This design was run with a modified .lib file in place of the original IHP SG13G2 PDK's. Gate delays, capacitances and power were changed (see the excerpt below), so these are not the results of the original IHP SG13G2. The PDK's .lef, .gds and wire RC files are unchanged.

$ cat src/rtl/lcd_pkg.sv
// Shared definitions for the HD44780 character-LCD command sequencer:
// FSM state encoding, controller opcodes and the power-up init ROM.
package lcd_pkg;

    typedef enum logic [2:0] {
        PWR_WAIT = 3'd0,
        IDLE     = 3'd1,
        SETUP    = 3'd2,
        EN_HIGH  = 3'd3,
        EXEC     = 3'd4
    } state_e;

    localparam logic [7:0] CLEAR        = 8'h01;
    localparam logic [7:0] HOME         = 8'h02;
    localparam logic [7:0] FUNC_8BIT_2L = 8'h38;
    localparam logic [7:0] DISP_ON      = 8'h0C;
    localparam logic [7:0] ENTRY_INC    = 8'h06;

    localparam int INIT_LEN = 6;

    function automatic logic [7:0] init_rom(input logic [2:0] idx);
        logic [7:0] val;
        case (idx)
            3'd0:    val = FUNC_8BIT_2L;
            3'd1:    val = FUNC_8BIT_2L;
            3'd2:    val = FUNC_8BIT_2L;
            3'd3:    val = DISP_ON;
            3'd4:    val = CLEAR;
            3'd5:    val = ENTRY_INC;
            default: val = 8'h00;
        endcase
        return val;
    endfunction

    // Clear and Home (0x02, and 0x03 which the controller decodes as Home) run ~40x longer.
    function automatic logic is_long_exec(input logic rs, input logic [7:0] db);
        return !rs && ((db == CLEAR) || (db == HOME) || (db == (HOME | 8'h01)));
    endfunction

endpackage

$ cat src/rtl/lcd_cmd_sequencer_if.sv
// Requester-to-sequencer byte handshake: one byte moves when cmd_valid and cmd_ready are both high.
interface lcd_cmd_sequencer_if;
    logic       cmd_valid;
    logic       cmd_ready;
    logic       cmd_rs;
    logic [7:0] cmd_data;

    modport master (output cmd_valid, output cmd_rs, output cmd_data, input cmd_ready);
    modport slave  (input cmd_valid, input cmd_rs, input cmd_data, output cmd_ready);
endinterface

$ cat src/rtl/lcd_wait_timer.sv
// Loadable down-counter: a load of N makes expired rise N cycles later and stay for one cycle
// unless reloaded. Load takes priority over reset so the sequencer can arm the power-up wait in reset.
module lcd_wait_timer #(
    parameter int TW = 23
) (
    input  logic          CLK,
    input  logic          RST,
    input  logic          load,
    input  logic [TW-1:0] load_val,
    output logic          expired
);

    logic [TW-1:0] cnt_q;
    logic [TW-1:0] cnt_d;

    always_comb begin
        cnt_d = cnt_q;
        if (load) begin
            cnt_d = load_val;
        end else if (cnt_q != '0) begin
            cnt_d = cnt_q - TW'(1);
        end
    end

    always_ff @(posedge CLK) begin
        if (RST && !load) begin
            cnt_q <= '0;
        end else begin
            cnt_q <= cnt_d;
        end
    end

    assign expired = (cnt_q == TW'(1));

endmodule

$ cat src/rtl/lcd_cmd_sequencer.sv
// HD44780 bus sequencer: autonomous power-up init, then one requester byte at a time
// with RS/DB setup, E pulse and execution hold-off, all timed by a single shared wait timer.
module lcd_cmd_sequencer
    import lcd_pkg::*;
#(
    parameter int T_POWERUP = 750000,
    parameter int T_SETUP   = 3,
    parameter int T_PULSE   = 12,
    parameter int T_CMD     = 2000,
    parameter int T_CLEAR   = 82000,
    parameter int TW        = 23
) (
    input  logic                CLK,
    input  logic                RST,
    lcd_cmd_sequencer_if.slave  cmd,
    output logic                init_done,
    output logic                busy,
    output logic                lcd_rs,
    output logic                lcd_rw,
    output logic                lcd_en,
    output logic [7:0]          lcd_db
);

    state_e        state_q, state_d;
    logic [2:0]    idx_q, idx_d;
    logic          lcd_rs_q, lcd_rs_d;
    logic [7:0]    lcd_db_q, lcd_db_d;
    logic          init_done_q, init_done_d;
    logic          busy_q, busy_d;
    logic          cmd_rdy;
    logic          tmr_load;
    logic [TW-1:0] tmr_val;
    logic          tmr_expired;

    lcd_wait_timer #(.TW(TW)) u_timer (
        .CLK      (CLK),
        .RST      (RST),
        .load     (tmr_load),
        .load_val (tmr_val),
        .expired  (tmr_expired)
    );

    assign cmd_rdy = (state_q == IDLE) && init_done_q;

    always_comb begin
        state_d     = state_q;
        idx_d       = idx_q;
        lcd_rs_d    = lcd_rs_q;
        lcd_db_d    = lcd_db_q;
        init_done_d = init_done_q;
        tmr_load    = 1'b0;
        tmr_val     = '0;

        case (state_q)
            PWR_WAIT: begin
                if (tmr_expired) begin
                    lcd_rs_d = 1'b0;
                    lcd_db_d = init_rom(idx_q);
                    state_d  = SETUP;
                    tmr_load = 1'b1;
                    tmr_val  = TW'(T_SETUP);
                end
            end
            IDLE: begin
                if (cmd.cmd_valid && cmd_rdy) begin
                    lcd_rs_d = cmd.cmd_rs;
                    lcd_db_d = cmd.cmd_data;
                    state_d  = SETUP;
                    tmr_load = 1'b1;
                    tmr_val  = TW'(T_SETUP);
                end
            end
            SETUP: begin
                if (tmr_expired) begin
                    state_d  = EN_HIGH;
                    tmr_load = 1'b1;
                    tmr_val  = TW'(T_PULSE);
                end
            end
            EN_HIGH: begin
                if (tmr_expired) begin
                    state_d  = EXEC;
                    tmr_load = 1'b1;
                    tmr_val  = is_long_exec(lcd_rs_q, lcd_db_q) ? TW'(T_CLEAR) : TW'(T_CMD);
                end
            end
            EXEC: begin
                if (tmr_expired) begin
                    if (init_done_q) begin
                        state_d = IDLE;
                    end else if (idx_q == 3'(INIT_LEN - 1)) begin
                        idx_d       = 3'(INIT_LEN);
                        init_done_d = 1'b1;
                        state_d     = IDLE;
                    end else begin
                        idx_d    = idx_q + 3'd1;
                        lcd_rs_d = 1'b0;
                        lcd_db_d = init_rom(idx_q + 3'd1);
                        state_d  = SETUP;
                        tmr_load = 1'b1;
                        tmr_val  = TW'(T_SETUP);
                    end
                end
            end
            default: begin
                state_d = PWR_WAIT;
            end
        endcase

        // Arming the power-up wait on the reset edge makes PWR_WAIT last exactly T_POWERUP cycles.
        if (RST) begin
            tmr_load = 1'b1;
            tmr_val  = TW'(T_POWERUP);
        end

        busy_d = (state_d != IDLE);
    end

    always_ff @(posedge CLK) begin
        if (RST) begin
            state_q     <= PWR_WAIT;
            idx_q       <= 3'd0;
            lcd_rs_q    <= 1'b0;
            lcd_db_q    <= 8'h00;
            init_done_q <= 1'b0;
            busy_q      <= 1'b0;
        end else begin
            state_q     <= state_d;
            idx_q       <= idx_d;
            lcd_rs_q    <= lcd_rs_d;
            lcd_db_q    <= lcd_db_d;
            init_done_q <= init_done_d;
            busy_q      <= busy_d;
        end
    end

    assign cmd.cmd_ready = cmd_rdy;
    assign init_done     = init_done_q;
    assign busy          = busy_q;
    assign lcd_rs        = lcd_rs_q;
    assign lcd_rw        = 1'b0;
    assign lcd_en        = (state_q == EN_HIGH);
    assign lcd_db        = lcd_db_q;

endmodule

$ cat src/flat_wrapper.sv
// flat-port wrapper written by rule: the top's interface ports become plain ports
module lcd_cmd_sequencer_flat import lcd_pkg::*;
#(
    parameter int T_POWERUP = 750000,
    parameter int T_SETUP   = 3,
    parameter int T_PULSE   = 12,
    parameter int T_CMD     = 2000,
    parameter int T_CLEAR   = 82000,
    parameter int TW        = 23
)
  (CLK, RST, init_done, busy, lcd_rs, lcd_rw, lcd_en, lcd_db, cmd_cmd_valid, cmd_cmd_rs, cmd_cmd_data, cmd_cmd_ready);
  lcd_cmd_sequencer_if cmd_i ();
  input  logic CLK;
  input  logic RST;
  output logic init_done;
  output logic busy;
  output logic lcd_rs;
  output logic lcd_rw;
  output logic lcd_en;
  output logic [7:0] lcd_db;
  input wire logic [$bits(cmd_i.cmd_valid)-1:0] cmd_cmd_valid;
  input wire logic [$bits(cmd_i.cmd_rs)-1:0] cmd_cmd_rs;
  input wire logic [$bits(cmd_i.cmd_data)-1:0] cmd_cmd_data;
  output wire logic [$bits(cmd_i.cmd_ready)-1:0] cmd_cmd_ready;
  assign cmd_i.cmd_valid = cmd_cmd_valid;
  assign cmd_i.cmd_rs = cmd_cmd_rs;
  assign cmd_i.cmd_data = cmd_cmd_data;
  assign cmd_cmd_ready = cmd_i.cmd_ready;
  lcd_cmd_sequencer #(.T_POWERUP(T_POWERUP), .T_SETUP(T_SETUP), .T_PULSE(T_PULSE), .T_CMD(T_CMD), .T_CLEAR(T_CLEAR), .TW(TW)) u_core (.CLK(CLK), .RST(RST), .cmd(cmd_i), .init_done(init_done), .busy(busy), .lcd_rs(lcd_rs), .lcd_rw(lcd_rw), .lcd_en(lcd_en), .lcd_db(lcd_db));
endmodule
$ cat config.mk
export PLATFORM = ihp-sg13g2
export DESIGN_NAME = lcd_cmd_sequencer_flat
export DESIGN_NICKNAME = d
export VERILOG_FILES = /design/src/rtl/lcd_pkg.sv /design/src/rtl/lcd_cmd_sequencer_if.sv /design/src/rtl/lcd_wait_timer.sv /design/src/rtl/lcd_cmd_sequencer.sv /design/src/flat_wrapper.sv
export SDC_FILE = /design/constraint.sdc
export NUM_CORES = 1
export LEC_CHECK = 0
export CORE_MARGIN = 20
export CORE_UTILIZATION = 40
export DETAILED_ROUTE_END_ITERATION = 6
export DONT_BUFFER_PORTS = 1
export LIB_FILES = /design/modified/sg13g2_stdcell_typ_1p20V_25C.lib
export MAX_ROUTING_LAYER = Metal4
export SLEW_MARGIN = 20
export SYNTH_ARGS = -nofsm -noshare
export SYNTH_HDL_FRONTEND = slang
export SYNTH_SLANG_ARGS = --single-unit
$ cat constraint.sdc
create_clock -name CLK -period 1.81 [get_ports CLK]
set_input_delay 0.181 -clock CLK [delete_from_list [all_inputs] [get_ports CLK]]
set_output_delay 0.181 -clock CLK [all_outputs]
set_load 0.05 [all_outputs]
$ cat ihp-sg13g2_excerpts/config.mk
# Excerpt of ihp-sg13g2/config.mk
# A value set with ?= is a default, which the design's own settings replace.
export DONT_USE_CELLS += \
sg13g2_lgcp_1 \
sg13g2_sighold \
sg13g2_slgcp_1 \
sg13g2_dfrbp_2
export IO_PLACER_V ?= Metal2
export IO_PLACER_H ?= Metal3
export MIN_ROUTING_LAYER    ?= Metal2
export MAX_ROUTING_LAYER    ?= Metal5
$ cat ihp-sg13g2_excerpts/tech.lef
# Excerpt of ihp-sg13g2/lef/sg13g2_tech.lef
LAYER Metal2
  TYPE ROUTING ;
  DIRECTION VERTICAL ;
  PITCH 0.48 ;
  WIDTH 0.20 ;
END Metal2
LAYER Metal3
  TYPE ROUTING ;
  DIRECTION HORIZONTAL ;
  PITCH 0.42 ;
  WIDTH 0.20 ;
END Metal3
LAYER Metal4
  TYPE ROUTING ;
  DIRECTION VERTICAL ;
  PITCH 0.48 ;
  WIDTH 0.20 ;
END Metal4
LAYER Metal5
  TYPE ROUTING ;
  DIRECTION HORIZONTAL ;
  PITCH 0.42 ;
  WIDTH 0.20 ;
END Metal5
# Excerpt of ihp-sg13g2/lef/sg13g2_stdcell.lef
SITE CoreSite
  CLASS CORE ;
  SIZE 0.48 BY 3.78 ;
END CoreSite
$ cat ihp-sg13g2_excerpts/setRC.tcl
# Excerpt of ihp-sg13g2/setRC.tcl
# kohm/um and pF/um, for estimates until the routed wires are extracted.
set_layer_rc -layer Metal2 -resistance 2.53519E-03 -capacitance 1.69121E-04
set_layer_rc -layer Metal3 -resistance 1.54329E-03 -capacitance 1.82832E-04
set_layer_rc -layer Metal4 -resistance 6.31424E-04 -capacitance 1.66454E-04
set_layer_rc -layer Metal5 -resistance 6.84051E-04 -capacitance 8.57431E-05
set_wire_rc -signal -resistance 2.07259E-03 -capacitance 1.73072E-04
set_wire_rc -clock -resistance 2.48603E-03 -capacitance 1.44812E-04
$ cat ihp-sg13g2_excerpts/modified/cells.lib
/* Modified .lib (not the original IHP SG13G2 values) */
/* Excerpt of the modified library that the flow read. Cells: for some kinds of gate, the type with
   the most total area after synthesis. Some cells of the worst setup path after layout are
   included. Some of that path's arcs have their delay table, with only the index points near the
   path's slews and loads. Where several tables fit an arc's edges, the slowest sets its delay;
   tables that set no delay on this path are left out. The other tables are samples, cut to their
   first index points. Everything else is left out. */
/* /design/modified/sg13g2_stdcell_typ_1p20V_25C.lib (modified) */
library (sg13g2_stdcell_typ_1p20V_25C) {
  delay_model : table_lookup;
  capacitive_load_unit (1,pf);
  leakage_power_unit : "1pW";
  time_unit : "1ns";
  voltage_unit : "1V";
  nom_voltage : 1.2;
  power_lut_template (POWER_7x7ds1) {
    variable_1 : input_transition_time;
    variable_2 : total_output_net_capacitance;
  }
  lu_table_template (TIMING_DELAY_7x7ds1) {
    variable_1 : input_net_transition;
    variable_2 : total_output_net_capacitance;
  }
  power_lut_template (passive_POWER_7x1ds1) {
    variable_1 : input_transition_time;
  }
  cell (sg13g2_a21oi_1) {
    area : 9.072;
    cell_leakage_power : 97.3055;
    pin (Y) {
      direction : "output";
      function : "!((A1*A2)+B1)";
      timing () {
        related_pin : "A1";
        timing_sense : negative_unate;
        timing_type : combinational;
        cell_rise (TIMING_DELAY_7x7ds1) {
          index_1 ("0.0186, 0.0966, 0.174");
          index_2 ("0.001, 0.0234");
          values ( \
            "0.0492557, 0.187638", \
            "0.0762802, 0.22172", \
            "0.0910734, 0.250375" \
          );
        }
      }
      internal_power () {
        related_pin : "B1";
        rise_power (POWER_7x7ds1) {
          index_1 ("0.0186, 0.0966");
          index_2 ("0.001, 0.0234, 0.039");
          values ( \
            "0.00180792, 0.00216864, 0.00213536", \
            "0.00176, 0.00196801, 0.00200673" \
          );
        }
      }
    }
    pin (A1) {
      direction : "input";
      capacitance : 0.0036167;
      rise_capacitance : 0.0035831;
      fall_capacitance : 0.0036503;
    }
    pin (A2) {
      direction : "input";
      capacitance : 0.00365939;
      rise_capacitance : 0.00371498;
      fall_capacitance : 0.00360379;
    }
    pin (B1) {
      direction : "input";
      capacitance : 0.00345395;
      rise_capacitance : 0.00353856;
      fall_capacitance : 0.00336935;
    }
  }
  cell (sg13g2_and2_1) {
    area : 9.072;
    cell_leakage_power : 155.499;
    pin (X) {
      direction : "output";
      function : "(A*B)";
      timing () {
        related_pin : "A";
        timing_sense : positive_unate;
        timing_type : combinational;
        cell_rise (TIMING_DELAY_7x7ds1) {
          index_1 ("0.0186, 0.0966, 0.174");
          index_2 ("0.001, 0.0234, 0.039");
          values ( \
            "0.0596677, 0.121574, 0.160907", \
            "0.0886385, 0.151421, 0.190685", \
            "0.10765, 0.171176, 0.210643" \
          );
        }
      }
    }
    pin (A) {
      direction : "input";
      capacitance : 0.00246628;
      rise_capacitance : 0.00246804;
      fall_capacitance : 0.00246452;
    }
    pin (B) {
      direction : "input";
      capacitance : 0.00246004;
      rise_capacitance : 0.00251181;
      fall_capacitance : 0.00240826;
    }
  }
  cell (sg13g2_buf_1) {
    area : 7.2576;
    pin (X) {
      direction : "output";
      function : "A";
      timing () {
        related_pin : "A";
        timing_sense : positive_unate;
        timing_type : combinational;
        cell_rise (TIMING_DELAY_7x7ds1) {
          index_1 ("0.0966, 0.174");
          index_2 ("0.001, 0.0234");
          values ( \
            "0.114505, 0.205935", \
            "0.143227, 0.235675" \
          );
        }
      }
    }
    pin (A) {
      direction : "input";
      capacitance : 0.00201442;
      rise_capacitance : 0.00204053;
      fall_capacitance : 0.0019883;
    }
  }
  cell (sg13g2_buf_4) {
    area : 14.5152;
    cell_leakage_power : 300.245;
    pin (X) {
      direction : "output";
      function : "A";
    }
    pin (A) {
      direction : "input";
      capacitance : 0.00329491;
      rise_capacitance : 0.00343469;
      fall_capacitance : 0.00315515;
    }
  }
  cell (sg13g2_dfrbpq_1) {
    area : 48.9888;
    cell_leakage_power : 673.881;
    pin (Q) {
      direction : "output";
      function : "IQ";
    }
    pin (CLK) {
      direction : "input";
      capacitance : 0.00249271;
      rise_capacitance : 0.00267242;
      fall_capacitance : 0.00228306;
      internal_power () {
        rise_power (passive_POWER_7x1ds1) {
          index_1 ("0.0186, 0.0966, 0.174");
          values ( \
            "0.0107154, 0.0103407, 0.0103663" \
          );
        }
      }
    }
    pin (D) {
      direction : "input";
      capacitance : 0.00127766;
      rise_capacitance : 0.00126858;
      fall_capacitance : 0.00128675;
    }
    pin (RESET_B) {
      direction : "input";
      capacitance : 0.00457799;
      rise_capacitance : 0.00458693;
      fall_capacitance : 0.00457054;
    }
    ff (IQ,IQN) {
      clear : "RESET_B'";
      clocked_on : "CLK";
      next_state : "D";
    }
  }
  cell (sg13g2_dfrbpq_2) {
    area : 50.8032;
    pin (Q) {
      direction : "output";
      function : "IQ";
      timing () {
        related_pin : "CLK";
        timing_sense : non_unate;
        timing_type : rising_edge;
        cell_fall (TIMING_DELAY_7x7ds1) {
          index_1 ("0.0186, 0.0966");
          index_2 ("0.001, 0.0468");
          values ( \
            "0.215167, 0.295628", \
            "0.263641, 0.344009" \
          );
        }
      }
    }
    pin (CLK) {
      direction : "input";
      capacitance : 0.00250115;
      rise_capacitance : 0.00268116;
      fall_capacitance : 0.00229114;
    }
    pin (D) {
      direction : "input";
      capacitance : 0.00128095;
      rise_capacitance : 0.001272;
      fall_capacitance : 0.00128992;
    }
    pin (RESET_B) {
      direction : "input";
      capacitance : 0.00461765;
      rise_capacitance : 0.00462697;
      fall_capacitance : 0.00460988;
    }
    ff (IQ,IQN) {
      clear : "RESET_B'";
      clocked_on : "CLK";
      next_state : "D";
    }
  }
  cell (sg13g2_inv_1) {
    area : 5.4432;
    cell_leakage_power : 78.754;
    pin (Y) {
      direction : "output";
      function : "!(A)";
      timing () {
        related_pin : "A";
        timing_sense : negative_unate;
        timing_type : combinational;
        cell_rise (TIMING_DELAY_7x7ds1) {
          index_1 ("0.0186, 0.0966, 0.174");
          index_2 ("0.001, 0.0234, 0.039");
          values ( \
            "0.0300245, 0.123949, 0.18708", \
            "0.0581568, 0.185973, 0.251619", \
            "0.0722106, 0.235104, 0.308406" \
          );
        }
      }
    }
    pin (A) {
      direction : "input";
      capacitance : 0.00275275;
      rise_capacitance : 0.00280243;
      fall_capacitance : 0.00270308;
    }
  }
  cell (sg13g2_mux2_1) {
    area : 18.144;
    cell_leakage_power : 258.656;
    pin (X) {
      direction : "output";
      function : "(!S*A0)+(S*A1)";
      timing () {
        related_pin : "A0";
        timing_sense : positive_unate;
        timing_type : combinational;
        cell_rise (TIMING_DELAY_7x7ds1) {
          index_1 ("0.0186, 0.0966");
          index_2 ("0.001, 0.0234, 0.039");
          values ( \
            "0.0769849, 0.1458, 0.189055", \
            "0.111591, 0.18073, 0.22408" \
          );
        }
      }
    }
    pin (A0) {
      direction : "input";
      capacitance : 0.00316983;
      rise_capacitance : 0.00321823;
      fall_capacitance : 0.00312141;
    }
    pin (A1) {
      direction : "input";
      capacitance : 0.00328846;
      rise_capacitance : 0.00333667;
      fall_capacitance : 0.00324024;
    }
    pin (S) {
      direction : "input";
      capacitance : 0.00575735;
      rise_capacitance : 0.00581011;
      fall_capacitance : 0.00570459;
    }
  }
  cell (sg13g2_nand2_1) {
    area : 7.2576;
    cell_leakage_power : 94.2449;
    pin (Y) {
      direction : "output";
      function : "!(A*B)";
    }
    pin (A) {
      direction : "input";
      capacitance : 0.00268391;
      rise_capacitance : 0.00272271;
      fall_capacitance : 0.00264512;
    }
    pin (B) {
      direction : "input";
      capacitance : 0.00276965;
      rise_capacitance : 0.00287931;
      fall_capacitance : 0.00265999;
    }
  }
  cell (sg13g2_nand2_2) {
    area : 10.8864;
    pin (Y) {
      direction : "output";
      function : "!(A*B)";
      timing () {
        related_pin : "B";
        timing_sense : negative_unate;
        timing_type : combinational;
        cell_fall (TIMING_DELAY_7x7ds1) {
          index_1 ("0.0966, 0.174, 0.3294, 0.6408");
          index_2 ("0.001, 0.0468");
          values ( \
            "0.0802977, 0.238214", \
            "0.0990168, 0.282384", \
            "0.122413, 0.354901", \
            "0.152809, 0.468272" \
          );
        }
      }
    }
    pin (A) {
      direction : "input";
      capacitance : 0.00520021;
      rise_capacitance : 0.00528632;
      fall_capacitance : 0.0051141;
    }
    pin (B) {
      direction : "input";
      capacitance : 0.00531321;
      rise_capacitance : 0.00553565;
      fall_capacitance : 0.00509077;
    }
  }
  cell (sg13g2_nor2_1) {
    area : 7.2576;
    cell_leakage_power : 81.265;
    pin (Y) {
      direction : "output";
      function : "!(A+B)";
    }
    pin (A) {
      direction : "input";
      capacitance : 0.00270621;
      rise_capacitance : 0.00268084;
      fall_capacitance : 0.00273157;
    }
    pin (B) {
      direction : "input";
      capacitance : 0.00259796;
      rise_capacitance : 0.00266357;
      fall_capacitance : 0.00253235;
    }
  }
  cell (sg13g2_nor3_2) {
    area : 16.3296;
    pin (Y) {
      direction : "output";
      function : "!(A+B+C)";
      timing () {
        related_pin : "C";
        timing_sense : negative_unate;
        timing_type : combinational;
        cell_fall (TIMING_DELAY_7x7ds1) {
          index_1 ("0.0186, 0.0966");
          index_2 ("0.001, 0.0468, 0.078");
          values ( \
            "0.033312, 0.114059, 0.16661", \
            "0.0659536, 0.184621, 0.241499" \
          );
        }
      }
    }
    pin (A) {
      direction : "input";
      capacitance : 0.00512612;
      rise_capacitance : 0.00506758;
      fall_capacitance : 0.00518467;
    }
    pin (B) {
      direction : "input";
      capacitance : 0.0051191;
      rise_capacitance : 0.00511763;
      fall_capacitance : 0.00512056;
    }
    pin (C) {
      direction : "input";
      capacitance : 0.00495895;
      rise_capacitance : 0.0051114;
      fall_capacitance : 0.00480648;
    }
  }
  cell (sg13g2_o21ai_1) {
    area : 9.072;
    cell_leakage_power : 116.509;
    pin (Y) {
      direction : "output";
      function : "!((A1+A2)*B1)";
      timing () {
        related_pin : "A1";
        timing_sense : negative_unate;
        timing_type : combinational;
        cell_rise (TIMING_DELAY_7x7ds1) {
          index_1 ("0.0186, 0.0966");
          index_2 ("0.001, 0.0234, 0.039");
          values ( \
            "0.0701836, 0.234808, 0.347533", \
            "0.100116, 0.268834, 0.381856" \
          );
        }
      }
      internal_power () {
        related_pin : "B1";
        rise_power (POWER_7x7ds1) {
          index_1 ("0.0186, 0.0966");
          index_2 ("0.001, 0.0234, 0.039");
          values ( \
            "0.00212315, 0.002767, 0.00275744", \
            "0.00193088, 0.00247109, 0.00251995" \
          );
        }
      }
    }
    pin (A1) {
      direction : "input";
      capacitance : 0.00293325;
      rise_capacitance : 0.00301384;
      fall_capacitance : 0.00285266;
    }
    pin (A2) {
      direction : "input";
      capacitance : 0.00290632;
      rise_capacitance : 0.00306896;
      fall_capacitance : 0.00274368;
    }
    pin (B1) {
      direction : "input";
      capacitance : 0.00279238;
      rise_capacitance : 0.00287067;
      fall_capacitance : 0.00271409;
    }
  }
  cell (sg13g2_or2_1) {
    area : 9.072;
    cell_leakage_power : 97.6607;
    pin (X) {
      direction : "output";
      function : "(A+B)";
      timing () {
        related_pin : "A";
        timing_sense : positive_unate;
        timing_type : combinational;
        cell_rise (TIMING_DELAY_7x7ds1) {
          index_1 ("0.0186, 0.0966");
          index_2 ("0.001, 0.0234, 0.039");
          values ( \
            "0.0529847, 0.115001, 0.155828", \
            "0.0879186, 0.150426, 0.191303" \
          );
        }
      }
    }
    pin (A) {
      direction : "input";
      capacitance : 0.00271563;
      rise_capacitance : 0.00270523;
      fall_capacitance : 0.00272601;
    }
    pin (B) {
      direction : "input";
      capacitance : 0.00252683;
      rise_capacitance : 0.00258386;
      fall_capacitance : 0.0024698;
    }
  }
  cell (sg13g2_tiehi) {
    area : 7.2576;
    cell_leakage_power : 64.4534;
    pin (L_HI) {
      direction : "output";
      function : "1";
    }
  }
  cell (sg13g2_xnor2_1) {
    area : 14.5152;
    cell_leakage_power : 146.075;
    pin (Y) {
      direction : "output";
      function : "!(A^B)";
      timing () {
        related_pin : "B";
        timing_sense : positive_unate;
        timing_type : combinational;
        when : "A";
        cell_fall (TIMING_DELAY_7x7ds1) {
          index_1 ("0.0186, 0.0966");
          index_2 ("0.001, 0.0234");
          values ( \
            "0.101435, 0.230098", \
            "0.146581, 0.278646" \
          );
        }
      }
    }
    pin (A) {
      direction : "input";
      capacitance : 0.00494718;
      rise_capacitance : 0.00497638;
      fall_capacitance : 0.00491797;
    }
    pin (B) {
      direction : "input";
      capacitance : 0.00447771;
      rise_capacitance : 0.00449646;
      fall_capacitance : 0.00445897;
    }
  }
}
Results with the modified .lib:
; ---- Yosys cells after proc, flatten, opt, wreduce, memory -nomap -nowiden
; Cells that the tools add are included.
[totals]
regBits = 40
[op_classes]
n_mux = 44
n_eq_ne = 24
reduce_logical = 20
add_sub_neg = 2
bitwise = 1
[op_table]
columns = op, count
row1 = two-way mux 23 bit, 6
row2 = case mux 23 bit (5 select lines), 1
row3 = case mux 6 bit (4 select lines), 2
row4 = two-way mux 8 bit, 5
row5 = case mux 8 bit (3 select lines), 1
row6 = "equality test 23 x 1 -> 1 bit, second input constant", 1
row7 = nonzero test 23 bit, 1
row8 = "subtractor 23 x 1 -> 23 bit, second input constant", 1
row9 = two-way mux 3 bit, 7
row10 = "equality test 3 x 2 -> 1 bit, second input constant", 6
row11 = two-way mux 17 bit, 1
row12 = "equality test 8 x 2 -> 1 bit, second input constant", 2
row13 = "equality test 3 bit, second input constant", 5
row14 = case mux 3 bit (5 select lines), 1
row15 = two-way mux 1 bit, 13
row16 = "equality test 3 x 1 -> 1 bit, second input constant", 3
row17 = zero test 3 bit, 3
row18 = OR reduction 3 bit, 3
row19 = "equality test 8 x 1 -> 1 bit, second input constant", 1
row20 = two-way mux 2 bit, 4
row21 = "!= test 2 bit, second input constant", 3
row22 = case mux 1 bit (3 select lines), 2
row23 = AND reduction 6 bit, 1
row24 = logical AND 1 bit, 4
row25 = other kinds (11), 14

; ---- Depth between registers and ports, before layout
[logic_depth]
depth_word = 9
ltp_mapped = 8
ltp_nobuf = 6

; ---- Modules after synthesis
; From an unflattened synthesis, not the netlist that was laid out.
[hier_totals]
hier_cells = 307
hier_area_um2 = 4579.3
[modules_own_cells]
columns = mod, area_each_um2, seq_area_each_um2, cells_per_inst, n_inst
row1 = lcd_wait_timer, 2536.5, 1126.7, 167, 1
row2 = lcd_cmd_sequencer, 2042.8, 832.8, 140, 1

; ---- Worst setup path after synthesis
; Ideal clock, no wire load.
[synth_path]
path_kind = register -> register
startpoint = register u_core.u_timer.cnt_q[0]
endpoint = register u_core.u_timer.cnt_q[7]
n_path_buf = 1
t_arrival_ns = 1.684
stages_incl_launch_ff = 8
slack_ns = -0.048
setup_ns = 0.175
path_cell_list = dfrbpq_1 > nor4_2 > nand2_2 > nor4_2 > and2_1 > buf_8 > nand3b_1 > nand3_1
[synth_via]
elab_chain_len = 6
word_cells_on_any_way = 16
classes_between = add/sub: 1 / eq/ne: 1 / mux: 10 / reduce/logical: 4
[synth_rtl]
columns = element, line_no
row1 = "start, declared", lcd_wait_timer.sv:13  ; logic [TW-1:0] cnt_q;
row2 = "start signal, assigned", lcd_wait_timer.sv:29  ; cnt_q <= cnt_d;
row3 = "parallel branches: the longest is 6 deep, another holds subtractor 23 x 1 -> 23 bit", -
; Several ways; the timed one is not identified. The select of a mux whose other input is x is not followed.
; A chain may end at the register's enable or synchronous reset.

; ---- Worst setup path after layout
[layout_path]
startpoint = register u_core.u_timer.cnt_q[3]
endpoint = register u_core.u_timer.cnt_q[15]
; Same word-level chain as after synthesis.

; ---- Use of the excerpt's cells after synthesis
[synth_cell_usage]
columns = cell_type, count, area_um2
row1 = dfrbpq_1, 40, 1959.6
row2 = a21oi_1, 28, 254.0
row3 = o21ai_1, 20, 181.4
row4 = nand2_1, 24, 174.2
row5 = xnor2_1, 11, 159.7
row6 = nor2_1, 20, 145.2
row7 = and2_1, 7, 63.5
row8 = buf_4, 4, 58.1
row9 = or2_1, 6, 54.4
row10 = buf_1, 6, 43.5
row11 = mux2_1, 2, 36.3
row12 = inv_1, 6, 32.7
row13 = nor3_2, 2, 32.7
row14 = nand2_2, 1, 10.9
row15 = tiehi, 1, 7.3
row16 = types not in the excerpt (20), 82, 963.4
row17 = all cells, 260, 4176.7

; ---- Cell delays on the worst setup path of the routed design
; Extracted parasitics: loads include the wires, and delays are computed at the effective capacitance, not at the whole load.
[layout_launch]
path_kind = register -> register
launch_clock_arrival_ns = 0.3192
[layout_arcs]
columns = cell_type, pins, edge_in_out, wire_delay_in_ns, in_slew_ns, load_pF, cell_delay_ns, t_out_ns
row1 = dfrbpq_2, CLK->Q, rise->fall, 0.0000, 0.0541, 0.0169, 0.2650, 0.5842
row2 = buf_8, A->X, fall->fall, 0.0001, 0.0498, 0.0099, 0.1119, 0.6962
row3 = nor4_2, A->Y, fall->rise, 0.0000, 0.0282, 0.0130, 0.2828, 0.9791
row4 = nand2_2, B->Y, rise->fall, 0.0002, 0.2554, 0.0126, 0.1641, 1.1434
row5 = nor4_2, A->Y, fall->rise, 0.0002, 0.1031, 0.0083, 0.2768, 1.4203
row6 = buf_2, A->X, rise->rise, 0.0001, 0.2078, 0.0291, 0.2352, 1.6556
row7 = buf_1, A->X, rise->rise, 0.0004, 0.1007, 0.0063, 0.1376, 1.7935
row8 = nor3_2, C->Y, rise->fall, 0.0001, 0.0514, 0.0062, 0.0580, 1.8516
row9 = xnor2_1, B->Y, fall->fall, 0.0001, 0.0673, 0.0037, 0.1452, 1.9969
row10 = nor2_1, B->Y, fall->rise, 0.0000, 0.0650, 0.0016, 0.0803, 2.0772
[layout_path_end]
t_arrival_ns = 2.0772
required_time_ns = 1.9693
slack_ns = -0.1079

Results with the modified .lib:
==> results.json <==
{
  "status": "finished, violations left",
  "failed_checks": "setup timing",
  "via_per_inst": 5.482,
  "use_metal3": 0.08880,
  "rsz0062_at_grt": "true",
  "grt_busiest_layer": "Metal2",
  "endpoint_kind": "flop",
  "wl_per_cell_um": 20.98,
  "dr.pass1.iters": 4,
  "antenna_cells": 0,
  "reg2reg_depth": 9,
  "start_util": 0.4176,
  "slew_violations": 0,
  "synth_simple_gate_area_frac": 0.2737,
  "grtUsagemetal2": 0.1495,
  "clk_pin_slew_ns": 0.06,
  "synth_top_area_cell": "dfrbpq_1",
  "drv_fanout": 0,
  "criticalPathCategory": "reg -> reg",
  "wirelength_um": 8141,
  "insertion_delay_ns": 0.32,
  "avgSynthCellArea_um2": 16.06,
  "worst_slew_pin_slew_ns": 0.4396,
  "fin_crit_ns": 1.918,
  "fmax_mhz": 521.4,
  "synth_area_leaders": "dfrbpq_1 47%, a21oi_1 6.1%, o21ai_1 4.3%, nand2_1 4.2%, xnor2_1 3.8%",
  "fin_area_um2": 5432,
  "p_per_area_nw_per_um2": 290.7,
  "seq_area_frac_synth": 0.4692,
  "relSlewSlack": 0.8247,
  "drc": 0,
  "wl_metal4_um": 132,
  "period_share": 1.060,
  "port_buffers": 0,
  "grt_max_degree": 20,
  "synth_ff_type": "dfrbpq_1",
  "whs_path_depth": 2,
  "leakage_nw": 340.2,
  "hold_slack_ns": 0.02003,
  "setup_ws_ns": -0.1079,
  "min_path_type": "in -> reg",
  "core_um2": 10000,
  "fin_util": 0.5432,
  "die_h_um": 142.2,
  "hold_viol_final": 0,
  "layout.nets": 402,
  "ant_nets": 0,
  "crit_fanout": 6,
  "tritoncts.num_buffers": 9,
  "cp-start-kind": "flop",
  "die-width_um": 142.2,
  "rows": 26,
  "muxShareOfSynthArea": 0.008688,
  "antenna_found_initial": 0,
  "place_congestion": 0.5631,
  "drive_gt1_frac": 0.1624,
  "final.setup_skew_ns": 0.005954,
  "areaGrowthSynthToFinish_pct": 30.06,
  "wl_metal3_um": 3431,
  "cp_data_arrival_time_ns": 2.08,
  "gr-usage-metal4": 0,
  "h-tree-depth": 3,
  "ioPinCount": 26,
  "grt_usage": 0.08033,
  "cap_violations": 0,
  "cts_tree": "built",
  "die_area_um2": 20220,
  "yosysUniqueCellTypes": 35,
  "vias": 2127,
  "synth_top_area_frac": 0.4692,
  "setup_viol": 15,
  "cts_buffer_depth": 2,
  "netlist_area_um2": 4177,
  "grt_pass1_vias": 2138,
  "grt.overflow.total": 0,
  "crit_required_ns": 1.97,
  "grt_pass1_wl_um": 12870,
  "synth_comb_area_leader": "simple AND/OR/NAND/NOR gates",
  "ir_drop_v": 0.002414,
  "yosys_warnings": 1,
  "ys_seq_elements": 40,
  "cts-root-buf": "buf_4",
  "dpl.hpwl_um": 5979,
  "cts_sinks": 40,
  "tapCellCount": 0,
  "place_ws_ns": -0.1199,
  "n_fill_cell": 571,
  "place_area_um2": 4841,
  "wl_metal2_um": 4577,
  "synthXorXnorAreaFrac": 0.05908,
  "syn-instance-count": 260,
  "synth_compound_area_frac": 0.1364,
  "drt-initial-drc-count": 121
}
==> logic make-up after synthesis <==
family	count (synthesis)
flops	40
xor+xnor	17
simple gates	120
other cells	2
buf+inv	21
mux	2
compound gates	58
==> cells in the final DEF, fill, tap and decap left out, drive strengths merged <==
| cell | synthesis | final |
|---|---|---|
| buf | 14 | 98 |
| tiehi | 1 | 40 |
| dfrbpq | 40 | 40 |
| a21oi | 28 | 28 |
| nand2 | 25 | 25 |
| o21ai | 20 | 20 |
| nor2 | 20 | 20 |
| nor3 | 15 | 15 |
| xnor2 | 11 | 11 |
| nand2b | 11 | 11 |
| nor4 | 9 | 9 |
| nand3 | 7 | 7 |
| and2 | 7 | 7 |
| inv | 7 | 7 |
| nor2b | 6 | 6 |
| or2 | 6 | 6 |
| xor2 | 6 | 6 |
| a221oi | 5 | 5 |
| dlygate4sd3 | 0 | 5 |
| a21o | 4 | 4 |
| nand3b | 4 | 4 |
| or4 | 4 | 4 |
| or3 | 3 | 3 |
| nand4 | 2 | 2 |
| mux2 | 2 | 2 |
| and4 | 1 | 1 |
| a22oi | 1 | 1 |
| tielo | 1 | 1 |
==> what timing repair did <==
item                       4_1_cts  5_1_grt
cloned                           0        0
pin swaps                        8       25
hold endpoints to repair        19        4
setup endpoints to repair       18       37
resized for setup               10       36
hold buffers                     3        2
setup buffers                   12        4
==> final timing paths <==
| kind | start | end | slack [ns] |
|---|---|---|---|
| worst max-delay path | u_core.u_timer.cnt_q[3] | u_core.u_timer.cnt_q[15] | -0.11 |
| worst min-delay path | cmd_cmd_rs | u_core.lcd_rs | 0.02 |
| worst max register to register | u_core.u_timer.cnt_q[3] | u_core.u_timer.cnt_q[15] | -0.11 |
| worst min register to register | u_core.u_timer.cnt_q[20] | u_core.u_timer.cnt_q[20] | 0.41 |
==> critical path: stages (launching register included) <==
cell      delay, ns
dfrbpq_2       0.27
buf_8          0.11
nor4_2         0.28
nand2_2        0.16
nor4_2         0.28
buf_2          0.24
buf_1          0.14
nor3_2         0.06
xnor2_1        0.15
nor2_1         0.08
==> synth_stat cells (2+ instances only) <==
cell type / instances
nand2_1: 24
and2_1: 7
or3_1: 3
o21ai_1: 20
or2_1: 6
nand3b_1: 4
nor3_1: 13
nor2b_1: 6
xor2_1: 6
inv_1: 6
nor4_2: 4
dfrbpq_1: 40
xnor2_1: 11
nor2_1: 20
buf_4: 4
a21o_1: 4
nor4_1: 5
nand3_1: 7
nor3_2: 2
buf_2: 2
nand2b_1: 11
or4_1: 3
mux2_1: 2
a21oi_1: 28
buf_8: 2
a221oi_1: 5
buf_1: 6
nand4_1: 2
==> where the power goes <==
| group | switching, W | total [W] | internal, W |
|---|---|---|---|
| sequential | 0.0000107 | 0.00116 | 0.00115 |
| combinational | 0.0000551 | 0.0000965 | 0.0000413 |
| clock | 0.000179 | 0.000325 | 0.000147 |
| total | 0.000244 | 0.00158 | 0.00133 |
==> state kept, by name, summed over array words and instances, names as in the netlist <==
| signal | count |
|---|---|
| u_core.idx_q | 3 |
| u_core.state_q | 3 |
| u_core.lcd_rs | 1 |
| u_core.busy | 1 |
| u_core.u_timer.cnt_q | 23 |
| u_core.init_done | 1 |
| u_core.lcd_db | 8 |
==> layer usage <==
| metal | share of wire | vias up |
|---|---|---|
| Metal2 | 0.56 | 937 |
| Metal3 | 0.42 | 37 |
| Metal5 | 0 | - |
| Metal4 | 0.016 | 0 |
| Metal1 | - | 1153 |
==> metrics by stage <==
stage                     std cells  power (W)  setup TNS, ns
final                           388   0.001579        -0.6079
after global routing            388   0.001638         -3.066
after CTS                       383   0.001578        -0.1645
after detailed placement        359   0.001241        -0.9281
after global placement          359   0.001240        -0.7329
after floorplan                 299   0.001226       -0.01592
==> area by class of cell <==
class | count | area, um^2 | area share
multi-input combinational | 197 | 2107 | 0.3878
clock buffer | 9 | 130.6 | 0.02405
tie | 41 | 297.6 | 0.05478
inverter | 7 | 39.92 | 0.007348
sequential | 40 | 1965 | 0.3617
timing repair buffer | 94 | 892.7 | 0.1643
(Power assumes the default switching activity.)
